<file path="src/rtl/dac_arb_pkg.sv">
// Shared types and constants for the two-channel DAC arbiter.
// Latency: n/a (declarations only).
// Backpressure: n/a (declarations only).
//
// Contents:
//   arb_state_t             - arbiter FSM state encoding
//   CH_A / CH_B             - values of spi_ch for DAC channels A and B
//   DEF_DATA_W/GAP_W/OVR_W  - default code, gap counter and overrun counter widths
//   rr_grant()              - round-robin pick between the two pending slots
package dac_arb_pkg;

   localparam int DEF_DATA_W = 12;
   localparam int DEF_GAP_W  = 8;
   localparam int DEF_OVR_W  = 8;

   localparam logic CH_A = 1'b0;
   localparam logic CH_B = 1'b1;

   typedef enum logic [2:0] {
      IDLE      = 3'd0,
      LOAD      = 3'd1,
      START     = 3'd2,
      WAIT_DONE = 3'd3,
      GAP       = 3'd4
   } arb_state_t;

   // With both slots pending, the channel that was not served last wins;
   // otherwise the single pending channel wins. The result is only used
   // when at least one slot is pending.
   function automatic logic rr_grant(input logic pend_a,
                                     input logic pend_b,
                                     input logic last_served);
      logic g;
      if (pend_a && pend_b) begin
         g = ~last_served;
      end else if (pend_b) begin
         g = CH_B;
      end else begin
         g = CH_A;
      end
      return g;
   endfunction

endpackage : dac_arb_pkg

</file>
<file path="src/rtl/dac_channel_arbiter_if.sv">
// Frame request bus between the channel arbiter and the serial DAC driver.
// Latency: n/a (wiring only).
// Backpressure: the driver holds spi_ready low while it is busy with a frame.
//
// Signals:
//   spi_start  - one-cycle frame start request (arbiter -> driver)
//   spi_ch     - target DAC channel, 0 = A, 1 = B (arbiter -> driver)
//   spi_data   - DAC code, stable from spi_start until spi_done (arbiter -> driver)
//   spi_ready  - driver idle and able to take a frame (driver -> arbiter)
//   spi_done   - one-cycle pulse at the end of a frame (driver -> arbiter)
interface dac_channel_arbiter_if
   import dac_arb_pkg::*;
#(
   parameter int DATA_W = DEF_DATA_W
) ();

   logic              spi_start;
   logic              spi_ch;
   logic [DATA_W-1:0] spi_data;
   logic              spi_ready;
   logic              spi_done;

   // Arbiter side.
   modport master (
      output spi_start,
      output spi_ch,
      output spi_data,
      input  spi_ready,
      input  spi_done
   );

   // DAC driver side.
   modport slave (
      input  spi_start,
      input  spi_ch,
      input  spi_data,
      output spi_ready,
      output spi_done
   );

endinterface : dac_channel_arbiter_if

</file>
<file path="src/rtl/dac_pending_slot.sv">
// One-deep pending sample slot with saturating overrun counter.
// Latency: req loads the slot and raises pend on the next qzt_clk edge.
// Backpressure: none; a newer sample always replaces an unsent one and is counted.
//
// Ports:
//   qzt_clk, reset - clock and synchronous active-high reset
//   req, data      - one-cycle sample strobe and its code
//   consume        - arbiter is taking the slot contents this cycle
//   pend           - slot holds a sample not yet handed to the arbiter
//   slot           - held sample code
//   ovr            - number of samples lost to overwrite, saturating at all-ones
module dac_pending_slot
   import dac_arb_pkg::*;
#(
   parameter int DATA_W = DEF_DATA_W,
   parameter int OVR_W  = DEF_OVR_W
) (
   input  logic              qzt_clk,
   input  logic              reset,
   input  logic              req,
   input  logic [DATA_W-1:0] data,
   input  logic              consume,
   output logic              pend,
   output logic [DATA_W-1:0] slot,
   output logic [OVR_W-1:0]  ovr
);

   always_ff @(posedge qzt_clk) begin
      if (reset) begin
         pend <= 1'b0;
         slot <= '0;
         ovr  <= '0;
      end else begin
         if (req) begin
            // A new sample always wins, even over a same-cycle consume:
            // the consumer has already latched the old value, so nothing
            // is lost and the slot simply stays pending.
            slot <= data;
            pend <= 1'b1;
            if (pend && !consume && (ovr != '1)) begin
               ovr <= ovr + 1'b1;
            end
         end else if (consume) begin
            pend <= 1'b0;
         end
      end
   end

endmodule : dac_pending_slot

</file>
<file path="src/rtl/dac_channel_arbiter.sv">
// Shares one serial DAC driver between two sample sources, round-robin, one frame at a time.
// Latency: strobe to spi_start is 3 cycles with the driver ready and the arbiter idle.
// Backpressure: waits in IDLE while spi_ready is low; unsent samples are overwritten and counted.
//
// Ports:
//   qzt_clk, reset   - clock and synchronous active-high reset
//   req_a, data_a    - channel A sample strobe and code
//   req_b, data_b    - channel B sample strobe and code
//   gap_cycles       - idle cycles inserted after each frame, sampled when the gap starts
//   dac              - frame request bus to the DAC driver (master side)
//   ack_a, ack_b     - one-cycle pulse on the spi_done cycle of a channel A / B frame
//   busy             - arbiter is anywhere but IDLE
//   ovr_a, ovr_b     - saturating counts of overwritten channel A / B samples
module dac_channel_arbiter
   import dac_arb_pkg::*;
#(
   parameter int DATA_W = DEF_DATA_W,
   parameter int GAP_W  = DEF_GAP_W,
   parameter int OVR_W  = DEF_OVR_W
) (
   input  logic                   qzt_clk,
   input  logic                   reset,
   input  logic                   req_a,
   input  logic [DATA_W-1:0]      data_a,
   input  logic                   req_b,
   input  logic [DATA_W-1:0]      data_b,
   input  logic [GAP_W-1:0]       gap_cycles,
   dac_channel_arbiter_if.master  dac,
   output logic                   ack_a,
   output logic                   ack_b,
   output logic                   busy,
   output logic [OVR_W-1:0]       ovr_a,
   output logic [OVR_W-1:0]       ovr_b
);

   arb_state_t        state;
   arb_state_t        state_nxt;

   logic              grant;        // channel chosen in IDLE, used in LOAD
   logic              last_served;  // channel of the most recent frame
   logic [GAP_W-1:0]  gap_cnt;      // remaining GAP cycles

   logic              spi_ch_q;
   logic [DATA_W-1:0] spi_data_q;

   logic              pend_a;
   logic              pend_b;
   logic [DATA_W-1:0] slot_a;
   logic [DATA_W-1:0] slot_b;
   logic              consume_a;
   logic              consume_b;

   logic              spi_start_c;
   logic              ack_a_c;
   logic              ack_b_c;
   logic              busy_c;

   // ------------------------------------------------------------------
   // Pending slots
   // ------------------------------------------------------------------
   assign consume_a = (state == LOAD) && (grant == CH_A);
   assign consume_b = (state == LOAD) && (grant == CH_B);

   dac_pending_slot #(
      .DATA_W (DATA_W),
      .OVR_W  (OVR_W)
   ) u_slot_a (
      .qzt_clk (qzt_clk),
      .reset   (reset),
      .req     (req_a),
      .data    (data_a),
      .consume (consume_a),
      .pend    (pend_a),
      .slot    (slot_a),
      .ovr     (ovr_a)
   );

   dac_pending_slot #(
      .DATA_W (DATA_W),
      .OVR_W  (OVR_W)
   ) u_slot_b (
      .qzt_clk (qzt_clk),
      .reset   (reset),
      .req     (req_b),
      .data    (data_b),
      .consume (consume_b),
      .pend    (pend_b),
      .slot    (slot_b),
      .ovr     (ovr_b)
   );

   // ------------------------------------------------------------------
   // FSM: next state and decoded outputs
   // ------------------------------------------------------------------
   always_comb begin
      state_nxt   = state;
      spi_start_c = 1'b0;
      ack_a_c     = 1'b0;
      ack_b_c     = 1'b0;
      busy_c      = (state != IDLE);

      case (state)
         IDLE: begin
            if ((pend_a || pend_b) && dac.spi_ready) begin
               state_nxt = LOAD;
            end
         end

         LOAD: begin
            state_nxt = START;
         end

         START: begin
            spi_start_c = 1'b1;
            state_nxt   = WAIT_DONE;
         end

         WAIT_DONE: begin
            // spi_ch_q already holds this frame's channel, so the ack
            // steers from it rather than from grant.
            if (dac.spi_done) begin
               ack_a_c   = (spi_ch_q == CH_A);
               ack_b_c   = (spi_ch_q == CH_B);
               state_nxt = (gap_cycles != '0) ? GAP : IDLE;
            end
         end

         GAP: begin
            if (gap_cnt == GAP_W'(1)) begin
               state_nxt = IDLE;
            end
         end

         default: begin
            state_nxt = IDLE;
         end
      endcase
   end

   // ------------------------------------------------------------------
   // FSM state and datapath registers
   // ------------------------------------------------------------------
   always_ff @(posedge qzt_clk) begin
      if (reset) begin
         state       <= IDLE;
         grant       <= CH_A;
         last_served <= CH_B;  // so channel A takes the first tie
         gap_cnt     <= '0;
         spi_ch_q    <= CH_A;
         spi_data_q  <= '0;
      end else begin
         state <= state_nxt;

         // Freeze the winner at the IDLE decision so a late strobe on the
         // other channel cannot change which slot LOAD consumes.
         if (state == IDLE) begin
            grant <= rr_grant(pend_a, pend_b, last_served);
         end

         if (state == LOAD) begin
            spi_ch_q    <= grant;
            spi_data_q  <= (grant == CH_B) ? slot_b : slot_a;
            last_served <= grant;
         end

         // The gap length is captured once, on entry, so a change to
         // gap_cycles during a gap only affects the next one.
         if ((state == WAIT_DONE) && dac.spi_done) begin
            gap_cnt <= gap_cycles;
         end else if (state == GAP) begin
            gap_cnt <= gap_cnt - 1'b1;
         end
      end
   end

   // ------------------------------------------------------------------
   // Outputs
   // ------------------------------------------------------------------
   assign dac.spi_start = spi_start_c;
   assign dac.spi_ch    = spi_ch_q;
   assign dac.spi_data  = spi_data_q;
   assign ack_a         = ack_a_c;
   assign ack_b         = ack_b_c;
   assign busy          = busy_c;

endmodule : dac_channel_arbiter

</file>
<file path="src/flat_wrapper.sv">
// flat-port wrapper written by rule: the top's interface ports become plain ports
module dac_channel_arbiter_flat import dac_arb_pkg::*;
#(
   parameter int DATA_W = DEF_DATA_W,
   parameter int GAP_W  = DEF_GAP_W,
   parameter int OVR_W  = DEF_OVR_W
)
  (qzt_clk, reset, req_a, data_a, req_b, data_b, gap_cycles, ack_a, ack_b, busy, ovr_a, ovr_b, dac_spi_start, dac_spi_ch, dac_spi_data, dac_spi_ready, dac_spi_done);
  dac_channel_arbiter_if #(.DATA_W(DATA_W)) dac_i ();
  input  logic qzt_clk;
  input  logic reset;
  input  logic req_a;
  input  logic [DATA_W-1:0] data_a;
  input  logic req_b;
  input  logic [DATA_W-1:0] data_b;
  input  logic [GAP_W-1:0] gap_cycles;
  output logic ack_a;
  output logic ack_b;
  output logic busy;
  output logic [OVR_W-1:0] ovr_a;
  output logic [OVR_W-1:0] ovr_b;
  output wire logic [$bits(dac_i.spi_start)-1:0] dac_spi_start;
  output wire logic [$bits(dac_i.spi_ch)-1:0] dac_spi_ch;
  output wire logic [$bits(dac_i.spi_data)-1:0] dac_spi_data;
  input wire logic [$bits(dac_i.spi_ready)-1:0] dac_spi_ready;
  input wire logic [$bits(dac_i.spi_done)-1:0] dac_spi_done;
  assign dac_spi_start = dac_i.spi_start;
  assign dac_spi_ch = dac_i.spi_ch;
  assign dac_spi_data = dac_i.spi_data;
  assign dac_i.spi_ready = dac_spi_ready;
  assign dac_i.spi_done = dac_spi_done;
  dac_channel_arbiter #(.DATA_W(DATA_W), .GAP_W(GAP_W), .OVR_W(OVR_W)) u_core (.qzt_clk(qzt_clk), .reset(reset), .req_a(req_a), .data_a(data_a), .req_b(req_b), .data_b(data_b), .gap_cycles(gap_cycles), .dac(dac_i), .ack_a(ack_a), .ack_b(ack_b), .busy(busy), .ovr_a(ovr_a), .ovr_b(ovr_b));
endmodule
</file>
<file path="config.mk">
export PLATFORM = ihp-sg13g2
export DESIGN_NAME = dac_channel_arbiter_flat
export DESIGN_NICKNAME = d
export VERILOG_FILES = /design/src/rtl/dac_arb_pkg.sv /design/src/rtl/dac_channel_arbiter_if.sv /design/src/rtl/dac_pending_slot.sv /design/src/rtl/dac_channel_arbiter.sv /design/src/flat_wrapper.sv
export SDC_FILE = /design/constraint.sdc
export NUM_CORES = 1
export LEC_CHECK = 0
export BUFFER_PORTS_ARGS = -buffer_cell sg13g2_buf_2
export CORE_MARGIN = 20
export CORE_UTILIZATION = 35
export DETAILED_ROUTE_END_ITERATION = 10
export PLACE_DENSITY = 0.57
export SLEW_MARGIN = 20
export SYNTH_ARGS = -nofsm -noshare
export SYNTH_HDL_FRONTEND = slang
export SYNTH_SLANG_ARGS = --single-unit
</file>
<file path="constraint.sdc">
create_clock -name qzt_clk -period 1 [get_ports qzt_clk]
set_input_delay 0.3 -clock qzt_clk [delete_from_list [all_inputs] [get_ports qzt_clk]]
set_output_delay 0.3 -clock qzt_clk [all_outputs]
set_load 0.02 [all_outputs]
</file>
<file path="ihp-sg13g2_excerpts/config.mk">
# Excerpt of ihp-sg13g2/config.mk
# The design's config.mk overrides what is set with ?=.
export DONT_USE_CELLS += \
sg13g2_lgcp_1 \
sg13g2_sighold \
sg13g2_slgcp_1 \
sg13g2_dfrbp_2
export IO_PLACER_V ?= Metal2
export IO_PLACER_H ?= Metal3
export MIN_ROUTING_LAYER    ?= Metal2
export MAX_ROUTING_LAYER    ?= Metal5
</file>
<file path="ihp-sg13g2_excerpts/tech.lef">
# Excerpt of ihp-sg13g2/lef/sg13g2_tech.lef
LAYER Metal1
  TYPE ROUTING ;
  DIRECTION HORIZONTAL ;
  PITCH 0.42 ;
  WIDTH 0.16 ;
END Metal1
LAYER Metal2
  TYPE ROUTING ;
  DIRECTION VERTICAL ;
  PITCH 0.48 ;
  WIDTH 0.20 ;
END Metal2
LAYER Metal3
  TYPE ROUTING ;
  DIRECTION HORIZONTAL ;
  PITCH 0.42 ;
  WIDTH 0.20 ;
END Metal3
LAYER Metal4
  TYPE ROUTING ;
  DIRECTION VERTICAL ;
  PITCH 0.48 ;
  WIDTH 0.20 ;
END Metal4
LAYER Metal5
  TYPE ROUTING ;
  DIRECTION HORIZONTAL ;
  PITCH 0.42 ;
  WIDTH 0.20 ;
END Metal5
# Excerpt of ihp-sg13g2/lef/sg13g2_stdcell.lef
SITE CoreSite
  CLASS CORE ;
  SIZE 0.48 BY 3.78 ;
END CoreSite
</file>
<file path="ihp-sg13g2_excerpts/setRC.tcl">
# Excerpt of ihp-sg13g2/setRC.tcl
# Resistance in kohm and capacitance in pF, per um of wire. Final timing uses extracted values instead.
set_layer_rc -layer Metal2 -resistance 2.53519E-03 -capacitance 1.69121E-04
set_layer_rc -layer Metal3 -resistance 1.54329E-03 -capacitance 1.82832E-04
set_layer_rc -layer Metal4 -resistance 6.31424E-04 -capacitance 1.66454E-04
set_layer_rc -layer Metal5 -resistance 6.84051E-04 -capacitance 8.57431E-05
set_wire_rc -signal -resistance 2.07259E-03 -capacitance 1.73072E-04
set_wire_rc -clock -resistance 2.48603E-03 -capacitance 1.44812E-04
</file>
<file path="ihp-sg13g2_excerpts/cells.lib">
/* An excerpt, not the whole library; the values are those that the flow read. It holds, for a
   selection of cell families, the type with the most total area after synthesis of run 1. Some
   cells of the worst setup path after synthesis of run 1 are included. Delay tables are given for
   some arcs of that path, cut to the rows and columns near its slews and loads. Where several
   tables fit an arc's edges, the slowest sets its delay; tables that set no delay on this path are
   left out. Other cells, attributes and tables are omitted. */
/* ihp-sg13g2/lib/sg13g2_stdcell_typ_1p20V_25C.lib */
library (sg13g2_stdcell_typ_1p20V_25C) {
  delay_model : table_lookup;
  capacitive_load_unit (1,pf);
  leakage_power_unit : "1pW";
  time_unit : "1ns";
  voltage_unit : "1V";
  input_threshold_pct_fall : 50;
  input_threshold_pct_rise : 50;
  nom_temperature : 25;
  nom_voltage : 1.2;
  output_threshold_pct_fall : 50;
  output_threshold_pct_rise : 50;
  slew_lower_threshold_pct_fall : 20;
  slew_lower_threshold_pct_rise : 20;
  slew_upper_threshold_pct_fall : 80;
  slew_upper_threshold_pct_rise : 80;
  operating_conditions (sg13g2_stdcell_typ_1p20V_25C) {
    process : 1;
    temperature : 25;
    voltage : 1.2;
  }
  lu_table_template (TIMING_DELAY_7x7ds1) {
    variable_1 : input_net_transition;
    variable_2 : total_output_net_capacitance;
  }
  cell (sg13g2_a21oi_1) {
    area : 9.072;
    cell_leakage_power : 114.477;
    pin (Y) {
      direction : "output";
      function : "!((A1*A2)+B1)";
    }
    pin (A1) {
      direction : "input";
      capacitance : 0.00301392;
    }
    pin (A2) {
      direction : "input";
      capacitance : 0.00304949;
    }
    pin (B1) {
      direction : "input";
      capacitance : 0.00287829;
    }
  }
  cell (sg13g2_dfrbpq_1) {
    area : 48.9888;
    cell_leakage_power : 510.516;
    pin (Q) {
      direction : "output";
      function : "IQ";
      timing () {
        related_pin : "CLK";
        timing_sense : non_unate;
        timing_type : rising_edge;
        cell_rise (TIMING_DELAY_7x7ds1) {
          index_1 ("0.0186, 0.0966, 0.174");
          index_2 ("0.0234, 0.039");
          values ( \
            "0.221556, 0.264872", \
            "0.259702, 0.303134", \
            "0.28525, 0.328671" \
          );
        }
      }
    }
    pin (CLK) {
      direction : "input";
      capacitance : 0.00276968;
    }
    pin (D) {
      direction : "input";
      capacitance : 0.00141962;
    }
    pin (RESET_B) {
      direction : "input";
      capacitance : 0.00508666;
    }
    ff (IQ,IQN) {
      clear : "RESET_B'";
      clocked_on : "CLK";
      next_state : "D";
    }
  }
  cell (sg13g2_mux2_1) {
    area : 18.144;
    cell_leakage_power : 246.339;
    pin (X) {
      direction : "output";
      function : "(!S*A0)+(S*A1)";
      timing () {
        related_pin : "S";
        timing_sense : negative_unate;
        timing_type : combinational;
        when : "(A0 * !A1)";
        cell_fall (TIMING_DELAY_7x7ds1) {
          index_1 ("0.0186, 0.0966, 0.174");
          index_2 ("0.001, 0.0234, 0.039");
          values ( \
            "0.138607, 0.204684, 0.240811", \
            "0.171992, 0.237997, 0.274246", \
            "0.193266, 0.259153, 0.295551" \
          );
        }
      }
    }
    pin (A0) {
      direction : "input";
      capacitance : 0.00278055;
    }
    pin (A1) {
      direction : "input";
      capacitance : 0.00288461;
    }
    pin (S) {
      direction : "input";
      capacitance : 0.00505031;
    }
  }
  cell (sg13g2_nand2_1) {
    area : 7.2576;
    cell_leakage_power : 81.2456;
    pin (Y) {
      direction : "output";
      function : "!(A*B)";
    }
    pin (A) {
      direction : "input";
      capacitance : 0.00288593;
    }
    pin (B) {
      direction : "input";
      capacitance : 0.00297812;
    }
  }
  cell (sg13g2_nand4_1) {
    area : 10.8864;
    pin (Y) {
      direction : "output";
      function : "!(A*B*C*D)";
      timing () {
        related_pin : "C";
        timing_sense : negative_unate;
        timing_type : combinational;
        cell_fall (TIMING_DELAY_7x7ds1) {
          index_1 ("0.0186, 0.0966, 0.174, 0.3294");
          index_2 ("0.001, 0.0234");
          values ( \
            "0.0791897, 0.257114", \
            "0.10484, 0.287102", \
            "0.122763, 0.31317", \
            "0.149237, 0.359991" \
          );
        }
      }
    }
    pin (A) {
      direction : "input";
      capacitance : 0.00287103;
    }
    pin (B) {
      direction : "input";
      capacitance : 0.00301034;
    }
    pin (C) {
      direction : "input";
      capacitance : 0.00302907;
    }
    pin (D) {
      direction : "input";
      capacitance : 0.00299934;
    }
  }
  cell (sg13g2_nor2_1) {
    area : 7.2576;
    cell_leakage_power : 82.9235;
    pin (Y) {
      direction : "output";
      function : "!(A+B)";
    }
    pin (A) {
      direction : "input";
      capacitance : 0.00304068;
    }
    pin (B) {
      direction : "input";
      capacitance : 0.00291906;
    }
  }
  cell (sg13g2_nor2b_2) {
    area : 12.7008;
    pin (Y) {
      direction : "output";
      function : "!(A+!B_N)";
      timing () {
        related_pin : "A";
        timing_sense : negative_unate;
        timing_type : combinational;
        cell_rise (TIMING_DELAY_7x7ds1) {
          index_1 ("0.174, 0.3294, 0.6408");
          index_2 ("0.001, 0.0468, 0.078");
          values ( \
            "0.0617032, 0.235822, 0.327424", \
            "0.0761514, 0.293664, 0.394833", \
            "0.0947806, 0.380969, 0.505954" \
          );
        }
      }
    }
    pin (A) {
      direction : "input";
      capacitance : 0.00567165;
    }
    pin (B_N) {
      direction : "input";
      capacitance : 0.00268047;
    }
  }
}
</file>
# Cells and area after synthesis of run 1, for the excerpt's cell types
# lib_cell count area_um2
set synth_cell_usage {}
lappend synth_cell_usage {dfrbpq_1 68 3331.2}
lappend synth_cell_usage {a21oi_1 56 508.0}
lappend synth_cell_usage {mux2_1 16 290.3}
lappend synth_cell_usage {nand2_1 38 275.8}
lappend synth_cell_usage {nor2_1 35 254.0}
lappend synth_cell_usage {nand4_1 8 87.1}
lappend synth_cell_usage {nor2b_2 2 25.4}
lappend synth_cell_usage {{other types (26)} 161 1578.4}
lappend synth_cell_usage {{all cells} 384 6350.2}

# Worst setup path after synthesis of run 1, arc by arc
# No wires, ideal clock.
dict set report synth_path_start {
  kind {reg-to-reg}
  launch_clock_arrival_ns 0.0000
}
# lib_cell arc edges input_transition_ns load_pF arc_delay_ns t_out_ns
set synth_path_arcs {}
lappend synth_path_arcs {dfrbpq_1 {CLK -> Q} {rise -> rise} 0.0000 0.0323 0.2372 0.2372}
lappend synth_path_arcs {nand4_1 {C -> Y} {rise -> fall} 0.1388 0.0176 0.2526 0.4898}
lappend synth_path_arcs {nor2b_2 {A -> Y} {fall -> rise} 0.2329 0.0051 0.0844 0.5742}
lappend synth_path_arcs {and4_1 {D -> X} {rise -> rise} 0.0724 0.0051 0.1742 0.7483}
lappend synth_path_arcs {mux2_1 {S -> X} {rise -> fall} 0.0493 0.0014 0.1530 0.9013}
dict set report synth_capture {
  t_arrival_ns 0.9013
  required_ns 0.8782
  slack_ns -0.0232
}

==> results of run 1 <==
stage by stage:
step / util (%) / setup TNS (ns)
2_1_floorplan: - / -0.00631
3_3_place_gp: 46.0 / 0
3_5_place_dp: 46.1 / -1.02
4_1_cts: 51.7 / -2.04
5_1_grt: 55.7 / -2.96
6_report: 55.7 / -1.24
where the power goes:
group,total [mW],internal [mW],switching [mW]
registers,3.90,3.84,0.0551
clock network,2.03,1.24,0.793
logic,0.825,0.439,0.387
cells in the final DEF, fill, tap and decap left out, types with 7 or more instances in the layout:
cell type,instances
nand3_1,14
nor3_2,15
nand4_1,8
mux2_1,16
tiehi,68
and2_1,7
dfrbpq_2,20
dfrbpq_1,48
a21o_1,7
nor2_1,13
a21oi_1,49
inv_1,29
nand2_1,34
buf_8,53
a21oi_2,7
nor2_2,24
nand2b_1,27
buf_1,72
buf_2,73
path summary, 6_finish.rpt:
| kind | slack [ns] | from | endpoint | cells past startpoint |
|---|---|---|---|---|
| worst max-delay path | -0.22 | u_core.state[0]$_SDFFE_PP0P_ | ack_a | 5 |
| worst min-delay path | 0.14 | data_a[4] | u_core.u_slot_a.slot[4]$_SDFFE_PP0P_ | 3 |
| worst max register to register | -0.18 | u_core.state[2]$_SDFFE_PP0P_ | u_core.gap_cnt[3]$_SDFFE_PP0P_ | 12 |
| worst min register to register | 0.30 | u_core.u_slot_b.slot[3]$_SDFFE_PP0P_ | u_core.u_slot_b.slot[3]$_SDFFE_PP0P_ | 2 |
cell families (layout without fill, tap and decap cells):
group,Yosys count,count (layout),synth area share (%)
AND/OR/NAND/NOR,181,181,25.5
AO/OA/AOI/OAI,75,75,11.6
flip-flops,68,68,52.5
buffers and inverters,40,234,5.14
multiplexers,16,16,4.57
XOR/XNOR,3,3,0.686
other,1,68,0.114
layout make-up:
cell class | count | share of cell area [%]
clock inverter | 12 | 0.680
clock buffer | 17 | 4.08
sequential | 68 | 35.0
tie | 68 | 5.13
inverter | 18 | 1.04
timing repair buffer | 187 | 23.4
multi-input combinational | 275 | 30.6
sequential cells by signal (all words and copies together), names as in the netlist:
signal                cells
u_core.dac.spi_data      12
u_core.last_served        1
u_core.u_slot_a.slot     12
u_core.gap_cnt            8
u_core.state              3
u_core.u_slot_a.ovr       8
u_core.dac.spi_ch         1
u_core.u_slot_a.pend      1
u_core.u_slot_b.ovr       8
u_core.u_slot_b.pend      1
u_core.grant              1
u_core.u_slot_b.slot     12
worst max-delay path: cells and delay by family (launching register included):
kind	cells	cell delay (ns)
simple gates	3	0.24
buf+inv	2	0.17
flops	1	0.19
routing by layer:
layer / routed length [um] / global-route usage, %
Metal4: 241 / 0
Metal3: 6160 / 10.1
Metal2: 7820 / 15.3
Metal5: 0 / 0
what timing repair did:
| action | CTS | global route |
|---|---|---|
| setup buffers | 26 | 23 |
| pin swaps | 17 | 51 |
| setup endpoints to repair | 20 | 54 |
| gates resized for setup | 48 | 83 |
==> flow_metrics.py, run 1 <==
metrics = {
    "drt": {
        "vias": 3317,
        "dr.pass1.iters": 4,
        "postRouteAntennaNets": 0,
        "drt_iter0_markers": 111,
        "viasPerCell": 5.14,
        "drc": 0,
        "wl_per_cell_um": 22.0,
        "drt_wl_total_um": 14200,
    },
    "placed_design": {
        "gp_congestion": 0.514,
        "dpl.cell_count": 574,
        "place_ws_ns": -0.212,
        "placed_area_um2": 7960,
        "port_buffers": 70,
        "dp_hpwl_um": 10500,
    },
    "die": {
        "start_util_pct": 36.8,
        "die_height_um": 175,
        "rows": 34,
        "die_area_um2": 30500,
        "die_w_um": 175,
        "coreArea_um2": 17300,
        "ioPinCount": 71,
        "num_tap_cells": 0,
    },
    "clocking": {
        "ctsHoldBuffers": 0,
        "cts.sinks": 68,
        "worstSkewPairLatency_ns": 0.33,
        "cts_tree": "done",
        "numCtsBuffers": 17,
        "htreeDepth": 4,
        "cts_max_path_buffers": 2,
        "path_clk_slew_ns": 0.03,
        "clockRootBuffer": "buf_4",
    },
    "worst_setup_path": {
        "worstPathRequired_ns": 0.70,
        "worst-setup-path-type": "flip-flop to primary output",
        "crit_path_max_incr_delay_ns": 0.19,
        "crit_fanout": 6,
        "path_common_cell": "buf_8",
        "cp_slowest_cell": "dfrbpq_2",
        "worstPathCellList": "buf_8 > and2_1 > nand2_2 > nor2_2 > buf_8",
        "cp-end-kind": "primary output",
        "startpoint_type": "flip-flop",
        "critical_path_arrival_ns": 0.92,
    },
    "sta": {
        "tightest_slew_ns": 0.275,
        "whs_ns": 0.138,
        "relSlewSlack_pct": 89.0,
        "finalHoldViolations": 0,
        "timing.final.crit_period_ns": 1.22,
        "drv_fanout": 1,
        "fin_skew_ns": 0.00681,
        "fmax_mhz": 818,
        "final_max_slew_viol_count": 0,
        "setup_viol": 13,
        "grt_setup_unrepaired": "true",
        "layout_worst_path_cycle_share_pct": 122,
        "finalWorstSetupSlack_ns": -0.222,
    },
    "cells_and_area": {
        "multi_input_area_um2": 2940,
        "fillers": 944,
        "areaGrowthSynthToFinish_pct": 51.4,
        "drive_gt1_share_pct": 33.0,
        "diodes": 0,
        "design_area_um2": 9610,
        "finalNonFillerCells": 645,
        "fin_nets": 673,
        "register_area_um2": 3370,
    },
    "power": {
        "p_total_mw": 6.75,
        "vdd_drop_max_mv": 13.7,
        "p_per_area_nw_per_um2": 703,
        "total_leakage_power_nw": 551,
    },
    "synth": {
        "synthesis.area_um2": 6350,
        "synth-seq-cells": 68,
        "synth.most_common_cell": "dfrbpq_1",
        "synthTopCellsByArea": "dfrbpq_1 52%, a21oi_1 8.0%, mux2_1 4.6%",
        "synth_top_cell_area_share_pct": 52.5,
        "syn_area_per_cell_um2": 16.5,
        "syn_inst": 384,
        "synthTopCellsByCount": "68 x dfrbpq_1, 56 x a21oi_1, 38 x nand2_1, 35 x nor2_1, 28 x nand2b_1",
        "synth_ff_type": "dfrbpq_1",
        "ys_warn_count": 1,
        "yosysUniqueCellTypes": 33,
        "seq_area_frac_synth_pct": 52.5,
        "yosys.area.top_type": "dfrbpq_1",
    },
    "worst_hold_path": {
        "hold_path_class": "input port to flip-flop",
    },
    "global_routing": {
        "grt_pass1_vias": 3451,
        "overflow": 0,
        "grt_max_degree": 17,
        "grt_usage_pct": 6.21,
        "antenna_found_initial": 0,
        "grt_pass1_wl_um": 21700,
    },
    "job": {
        "cap_violations": 0,
    },
    "status": {
        "violations": "max-fanout violations, negative setup slack",
        "run_status": "complete, but fails checks",
    },
}
Power figures use the tool's default switching activity.
==> inputs of run 2 (changes only) <==
ABC_AREA = 1   (was not set)
==> run 2 against run 1 <==
- the flow still finishes with violations (max-fanout violations, negative setup slack)
- largest cell class unchanged
- final cell count shrank 4.0%
- via count down 7.3%
- synthesized area shrank 5.8%
- non-clock buffer count decreased by 26
- utilization shrank 1.8 points
- highest routed layer unchanged
- combinational power increased to 2.6 times the previous value
- global-route usage shrank 0.054 points
- register-to-register slack hardly changed
- critical endpoint is now busy
==> flow_metrics.py, run 2 <==
metrics = {
    "worst_setup_path": {
        "r2r_start": "u_core.state[0]$_SDFFE_PP0P_",
        "r2r-end": "u_core.u_slot_b.ovr[4]$_SDFFE_PP0P_",
        "worstPathRequired_ns": 0.70,
        "worstPathCellList": "buf_2 > nor2_2 > inv_2 > nor2_2 > inv_2 > buf_8",
        "worst-setup-path-type": "flip-flop to primary output",
        "reg2reg_slack_ns": -0.18,
        "reg2reg_depth": 12,
        "crit_fanout": 3,
        "startpoint_type": "flip-flop",
        "crit_path_max_incr_delay_ns": 0.19,
        "critical_path_arrival_ns": 0.95,
        "crit_start": "u_core.state[2]$_SDFFE_PP0P_",
        "cp-end-kind": "primary output",
        "cp_slowest_cell": "dfrbpq_2",
    },
    "drt": {
        "dr.pass1.iters": 4,
        "postRouteAntennaNets": 0,
        "wl_per_cell_um": 21.4,
        "drc": 0,
        "drt_wl_total_um": 13200,
        "drt_iter0_markers": 140,
        "vias": 3075,
        "viasPerCell": 4.97,
    },
    "die": {
        "rows": 33,
        "coreArea_um2": 16300,
        "die_area_um2": 29200,
        "die_w_um": 171,
        "ioPinCount": 71,
        "num_tap_cells": 0,
        "start_util_pct": 36.7,
        "die_height_um": 171,
    },
    "sta": {
        "finalHoldViolations": 0,
        "layout_worst_path_cycle_share_pct": 125,
        "grt_setup_unrepaired": "true",
        "fin_skew_ns": 0.00604,
        "drv_fanout": 1,
        "finalWorstSetupSlack_ns": -0.252,
        "setup_viol": 45,
        "final_max_slew_viol_count": 0,
        "tightest_slew_ns": 0.204,
        "timing.final.crit_period_ns": 1.25,
        "relSlewSlack_pct": 91.9,
        "fmax_mhz": 799,
    },
    "clocking": {
        "worstSkewPairLatency_ns": 0.33,
        "numCtsBuffers": 17,
        "ctsHoldBuffers": 0,
        "cts.sinks": 68,
        "clockRootBuffer": "buf_4",
        "cts_max_path_buffers": 2,
        "path_clk_slew_ns": 0.03,
        "htreeDepth": 4,
        "cts_tree": "done",
    },
    "global_routing": {
        "overflow": 0,
        "grt_max_degree": 17,
        "grt_pass1_vias": 3237,
        "antenna_found_initial": 0,
        "grt_pass1_wl_um": 20100,
        "grt_usage_pct": 6.16,
    },
    "worst_hold_path": {
        "hold_path_class": "input port to flip-flop",
        "hold_start": "data_b[8]",
        "hold_end": "u_core.u_slot_b.slot[8]$_SDFFE_PP0P_",
        "hold_depth": 3,
    },
    "cells_and_area": {
        "drive_gt1_share_pct": 32.1,
        "areaGrowthSynthToFinish_pct": 46.7,
        "final_cell_mix": "75 x buf_2, 68 x tiehi, 60 x buf_1, 52 x inv_1, 52 x dfrbpq_1",
        "finalNonFillerCells": 619,
        "design_area_um2": 8770,
        "fin_nets": 644,
        "diodes": 0,
        "final_common_cell": "buf_2",
    },
    "status": {
        "run_status": "complete, but fails checks",
        "violations": "max-fanout violations, negative setup slack",
    },
    "placed_design": {
        "port_buffers": 70,
        "placed_area_um2": 7450,
        "dp_hpwl_um": 9740,
        "dpl.cell_count": 553,
        "gp_congestion": 0.505,
        "place_ws_ns": -0.0794,
    },
    "synth": {
        "synthesis.area_um2": 5980,
        "seq_area_frac_synth_pct": 55.7,
        "yosys.area.top_type": "dfrbpq_1",
        "ys_warn_count": 1,
        "syn_area_per_cell_um2": 16.0,
        "synth_top_cell_area_share_pct": 55.7,
        "synthTopCellsByArea": "dfrbpq_1 56%, a21oi_1 8.5%, nand2_1 4.6%",
        "syn_inst": 375,
        "yosysUniqueCellTypes": 28,
        "synthTopCellsByCount": "68 x dfrbpq_1, 56 x a21oi_1, 45 x inv_1, 38 x nand2_1, 33 x nor2_1",
        "synth.most_common_cell": "dfrbpq_1",
        "synth-seq-cells": 68,
        "synth_ff_type": "dfrbpq_1",
    },
    "power": {
        "p_per_area_nw_per_um2": 979,
        "total_leakage_power_nw": 517,
        "vdd_drop_max_mv": 8.14,
    },
    "job": {
        "cap_violations": 0,
    },
}
-- run 2: cell count changes after synthesis, moves of 5 or more --
cell	before	now
inv_1	18	45
nand2b_1	28	1
o21ai_1	4	30
mux2_1	16	0
nor3_1	21	9
a22oi_1	4	12
and2_1	8	1
a21o_1	7	1
nand4_1	8	2
and4_1	5	0
nor2_2	2	7
-- run 2: report_power, final --
group / switching, mW / total, mW / internal (mW)
combinational: 1.12 / 2.12 / 1.00
clock: 0.812 / 2.09 / 1.27
sequential: 0.191 / 4.38 / 4.19
total: 2.12 / 8.59 / 6.47
-- run 2: logic make-up after synthesis --
family	Yosys count	synth area share (%)
AOI/OAI and AO/OA	106	17.1
buffers and inverters	64	6.52
other	1	0.121
and+or+nand+nor	127	18.4
xor gates and xnor gates	9	2.18
DFF	68	55.7
-- run 2: final cells by class --
cell class	instances	area, um2
tie	68	494
clock buffer	20	414
clock inverter	12	65.3
multi-input combinational	242	2410
sequential	68	3360
fill	974	7510
inverter	48	283
timing repair buffer	161	1750
-- run 2: layer usage --
layer   track usage (%)  wire length (um)  up-vias
Metal1                -                 -     1720
Metal2             15.5              7370     1308
Metal3             9.82              5630       47
Metal4                0               234        0
Metal5                0                 0        -
-- run 2: worst max-delay path, delay by kind of cell, from the launching register on --
family / cells / cell delay [ns]
simple gates: 2 / 0.16
buf+inv: 4 / 0.28
flops: 1 / 0.19
-- run 2: per-stage QoR --
step                      total power, mW  hold WS, ns  TNS (ns)  util, %
after detailed placement             5.97        0.303    -0.664     45.8
after CTS                            8.50        0.110     -5.46     52.1
final                                8.59        0.130     -4.08     53.9
after global routing                 9.01        0.105     -7.29     53.9
after floorplan                      5.36        0.274    -0.204        -
after global placement               5.93        0.296    -0.238     45.8
-- run 2: timing repair --
action | CTS | global route
setup buffers | 24 | 17
pin swaps | 22 | 24
gates resized for setup | 62 | 41
setup endpoints to repair | 39 | 60
endpoints found under the hold margin | 0 | 0
-- run 2: worst max path at each step --
stage / slack (ns) / end / depth (start not counted)
CTS: -0.26 / ack_b / 7
floorplan: -0.02 / u_core.u_slot_a.ovr[2]$_SDFFE_PP0P_ / 8
global placement: -0.03 / u_core.dac.spi_data[10]$_SDFFE_PP0P_ / 7
global route: -0.32 / ack_b / 7
finish: -0.25 / busy / 6
detailed placement: -0.08 / u_core.dac.spi_data[0]$_SDFFE_PP0P_ / 7
==> inputs of run 3 (changes only) <==
ABC_AREA = not set   (was 1)
SYNTH_HIERARCHICAL = 1   (was not set)
==> run 3 against run 2 <==
- the flow still finishes with violations (max-fanout violations, negative setup slack)
- clock skew fell by 0.0018 ns
- power fell by 22%
- routed wire length fell by 2.8%
- combinational power fell by 64%
- first-iteration DRC count fell by 14%
- via count fell by 0.59%
- final area rose by 1.1%
- synthesized area rose by 6.7%
- final cell count fell by 3.2%
- critical path depth did not move
- sequential power fell by 11%
- count of clock-buffer cells in the layout fell by 3
- largest cell class unchanged
==> flow_metrics.py, run 3 <==
metrics = {
    "placed_design": {
        "dpl.cell_count": 553,
        "placed_area_um2": 7730,
        "dp_hpwl_um": 9670,
        "gp_congestion": 0.522,
        "port_buffers": 70,
        "place_ws_ns": -0.112,
    },
    "global_routing": {
        "grt_usage_pct": 5.68,
        "grt_pass1_vias": 3221,
        "grt_pass1_wl_um": 19700,
        "overflow": 0,
        "antenna_found_initial": 0,
        "grt_max_degree": 17,
    },
    "cells_and_area": {
        "final_cell_mix": "68 x tiehi, 63 x buf_2, 51 x dfrbpq_1, 50 x buf_1, 47 x a21oi_1",
        "design_area_um2": 8870,
        "areaGrowthSynthToFinish_pct": 38.9,
        "fin_nets": 627,
        "final_common_cell": "tiehi",
        "drive_gt1_share_pct": 31.4,
        "diodes": 0,
        "finalNonFillerCells": 599,
    },
    "worst_setup_path": {
        "crit_fanout": 3,
        "cp_num_cells": 6,
        "path_common_cell": "buf_8",
        "worst-setup-path-type": "flip-flop to primary output",
        "critical_path_arrival_ns": 1.05,
        "reg2reg_depth": 11,
        "r2r_start": "u_core/state[0]$_SDFFE_PP0P_",
        "cp-end-kind": "primary output",
        "reg2reg_slack_ns": -0.22,
        "startpoint_type": "flip-flop",
        "worstPathCellList": "nor2b_2 > buf_2 > buf_8 > and2_1 > and2_2 > buf_8",
        "worstPathRequired_ns": 0.70,
        "r2r-end": "u_core/u_slot_b/ovr[3]$_SDFFE_PP0P_",
        "crit_buf_inv": 3,
        "cp_slowest_cell": "dfrbpq_2",
        "crit_path_max_incr_delay_ns": 0.18,
        "cp_top_family": "simple AND/OR/NAND/NOR gates",
    },
    "synth": {
        "synth-compound-area-share_pct": 10.5,
        "seq_area_frac_synth_pct": 52.2,
        "synth-seq-cells": 68,
        "synth.most_common_cell": "dfrbpq_1",
        "ys_warn_count": 6,
        "synthTopCellsByCount": "68 x dfrbpq_1, 55 x a21oi_1, 40 x nor2_1, 38 x nand2_1, 24 x nand2b_1",
        "syn_area_per_cell_um2": 16.8,
        "synthTopCellsByArea": "dfrbpq_1 52%, a21oi_1 7.8%, nor2_1 4.5%",
        "synthesis.area_um2": 6380,
        "synthXorXnorAreaFrac_pct": 0.227,
        "synth.area.mux_share_pct": 3.41,
        "yosys.area.top_type": "dfrbpq_1",
        "synth_top_cell_area_share_pct": 52.2,
        "synth_comb_area_leader": "simple AND/OR/NAND/NOR gates",
        "yosysUniqueCellTypes": 35,
        "yosys.area_share.simple_pct": 27.6,
        "syn_inst": 381,
        "synth_ff_type": "dfrbpq_1",
    },
    "clocking": {
        "ctsHoldBuffers": 0,
        "numCtsBuffers": 17,
        "cts.sinks": 68,
        "cts_tree": "done",
        "cts_max_path_buffers": 2,
        "worstSkewPairLatency_ns": 0.33,
        "htreeDepth": 4,
        "clockRootBuffer": "buf_4",
        "path_clk_slew_ns": 0.03,
    },
    "die": {
        "rows": 35,
        "ioPinCount": 71,
        "coreArea_um2": 17800,
        "die_area_um2": 30600,
        "num_tap_cells": 0,
        "start_util_pct": 35.8,
        "die_height_um": 175,
        "die_w_um": 175,
    },
    "sta": {
        "fin_skew_ns": 0.00423,
        "setup_viol": 21,
        "finalWorstSetupSlack_ns": -0.350,
        "tightest_slew_ns": 0.205,
        "layout_worst_path_cycle_share_pct": 135,
        "fmax_mhz": 741,
        "timing.final.crit_period_ns": 1.35,
        "drv_fanout": 1,
        "finalHoldViolations": 0,
        "grt_setup_unrepaired": "true",
        "final_max_slew_viol_count": 0,
        "relSlewSlack_pct": 91.8,
    },
    "status": {
        "violations": "max-fanout violations, negative setup slack",
        "run_status": "complete, but fails checks",
    },
    "worst_hold_path": {
        "hold_start": "data_a[10]",
        "hold_depth": 3,
        "hold_path_class": "input port to flip-flop",
        "hold_end": "u_core/u_slot_a/slot[10]$_SDFFE_PP0P_",
    },
    "drt": {
        "wl_per_cell_um": 21.5,
        "postRouteAntennaNets": 0,
        "drt_iter0_markers": 120,
        "drt_wl_total_um": 12900,
        "viasPerCell": 5.10,
        "dr.pass1.iters": 4,
        "vias": 3057,
        "drc": 0,
    },
    "job": {
        "cap_violations": 0,
    },
    "power": {
        "total_leakage_power_nw": 611,
        "p_per_area_nw_per_um2": 759,
        "vdd_drop_max_mv": 11.5,
        "p_total_mw": 6.73,
    },
}
[run 3: stage by stage]
stage,hold slack [ns],TNS [ns],utilization (%)
floorplan,0.278,-2.48,-
global placement,0.292,-0.615,43.3
detailed placement,0.293,-1.22,43.3
CTS,0.126,-3.29,48.1
global route,0.116,-5.04,49.7
finish,0.140,-3.45,49.7
[run 3: final cells by class]
type                    count  area, um2
multi-input cells         273       2810
clock buffers              17        392
tie cells                  68        494
repair buffers            146       1660
fillers                  1080       8980
clock inverters            12       65.3
inverters                  15       90.7
flip-flops and latches     68       3360
[run 3: how the worst max path moves through the flow]
stage                                       from                                   to  slack (ns)
floorplan           u_core/state[0]$_SDFFE_PP0P_  u_core/u_slot_a/ovr[6]$_SDFFE_PP0P_       -0.20
global placement    u_core/state[0]$_SDFFE_PP0P_                                ack_b       -0.07
detailed placement  u_core/state[0]$_SDFFE_PP0P_                                ack_b       -0.11
CTS                 u_core/state[0]$_SDFFE_PP0P_                                ack_b       -0.36
global route        u_core/state[0]$_SDFFE_PP0P_                                ack_b       -0.41
finish              u_core/state[0]$_SDFFE_PP0P_                                ack_b       -0.35
[run 3: worst min-delay path, delay by kind of cell]
kind / cells / cell delay, ns
AO/OA/AOI/OAI: 1 / 0.05
buffers and inverters: 1 / 0.06
AND/OR/NAND/NOR: 1 / 0.03
[run 3: layer usage]
metal | global-route usage [%] | up-vias | routed length, um
Metal5 | 0 | - | 0
Metal4 | 0 | 0 | 34
Metal3 | 9.35 | 9 | 5810
Metal2 | 13.9 | 1351 | 7010
Metal1 | - | 1697 | -
[run 3: cell families after synthesis]
group,Yosys count
AND/OR/NAND/NOR,189
multiplexers,12
AO/OA/AOI/OAI,71
buffers and inverters,37
XOR/XNOR,1
other,3
flip-flops,68
[run 3: timing repair]
item	in CTS	in global routing
gates resized for setup	54	36
pin swaps	11	14
endpoints found under the setup margin	45	50
setup buffers	11	11
[run 3: where the power goes]
group / internal, mW / switching (mW)
logic: 0.382 / 0.382
registers: 3.86 / 0.0593
clock network: 1.24 / 0.801
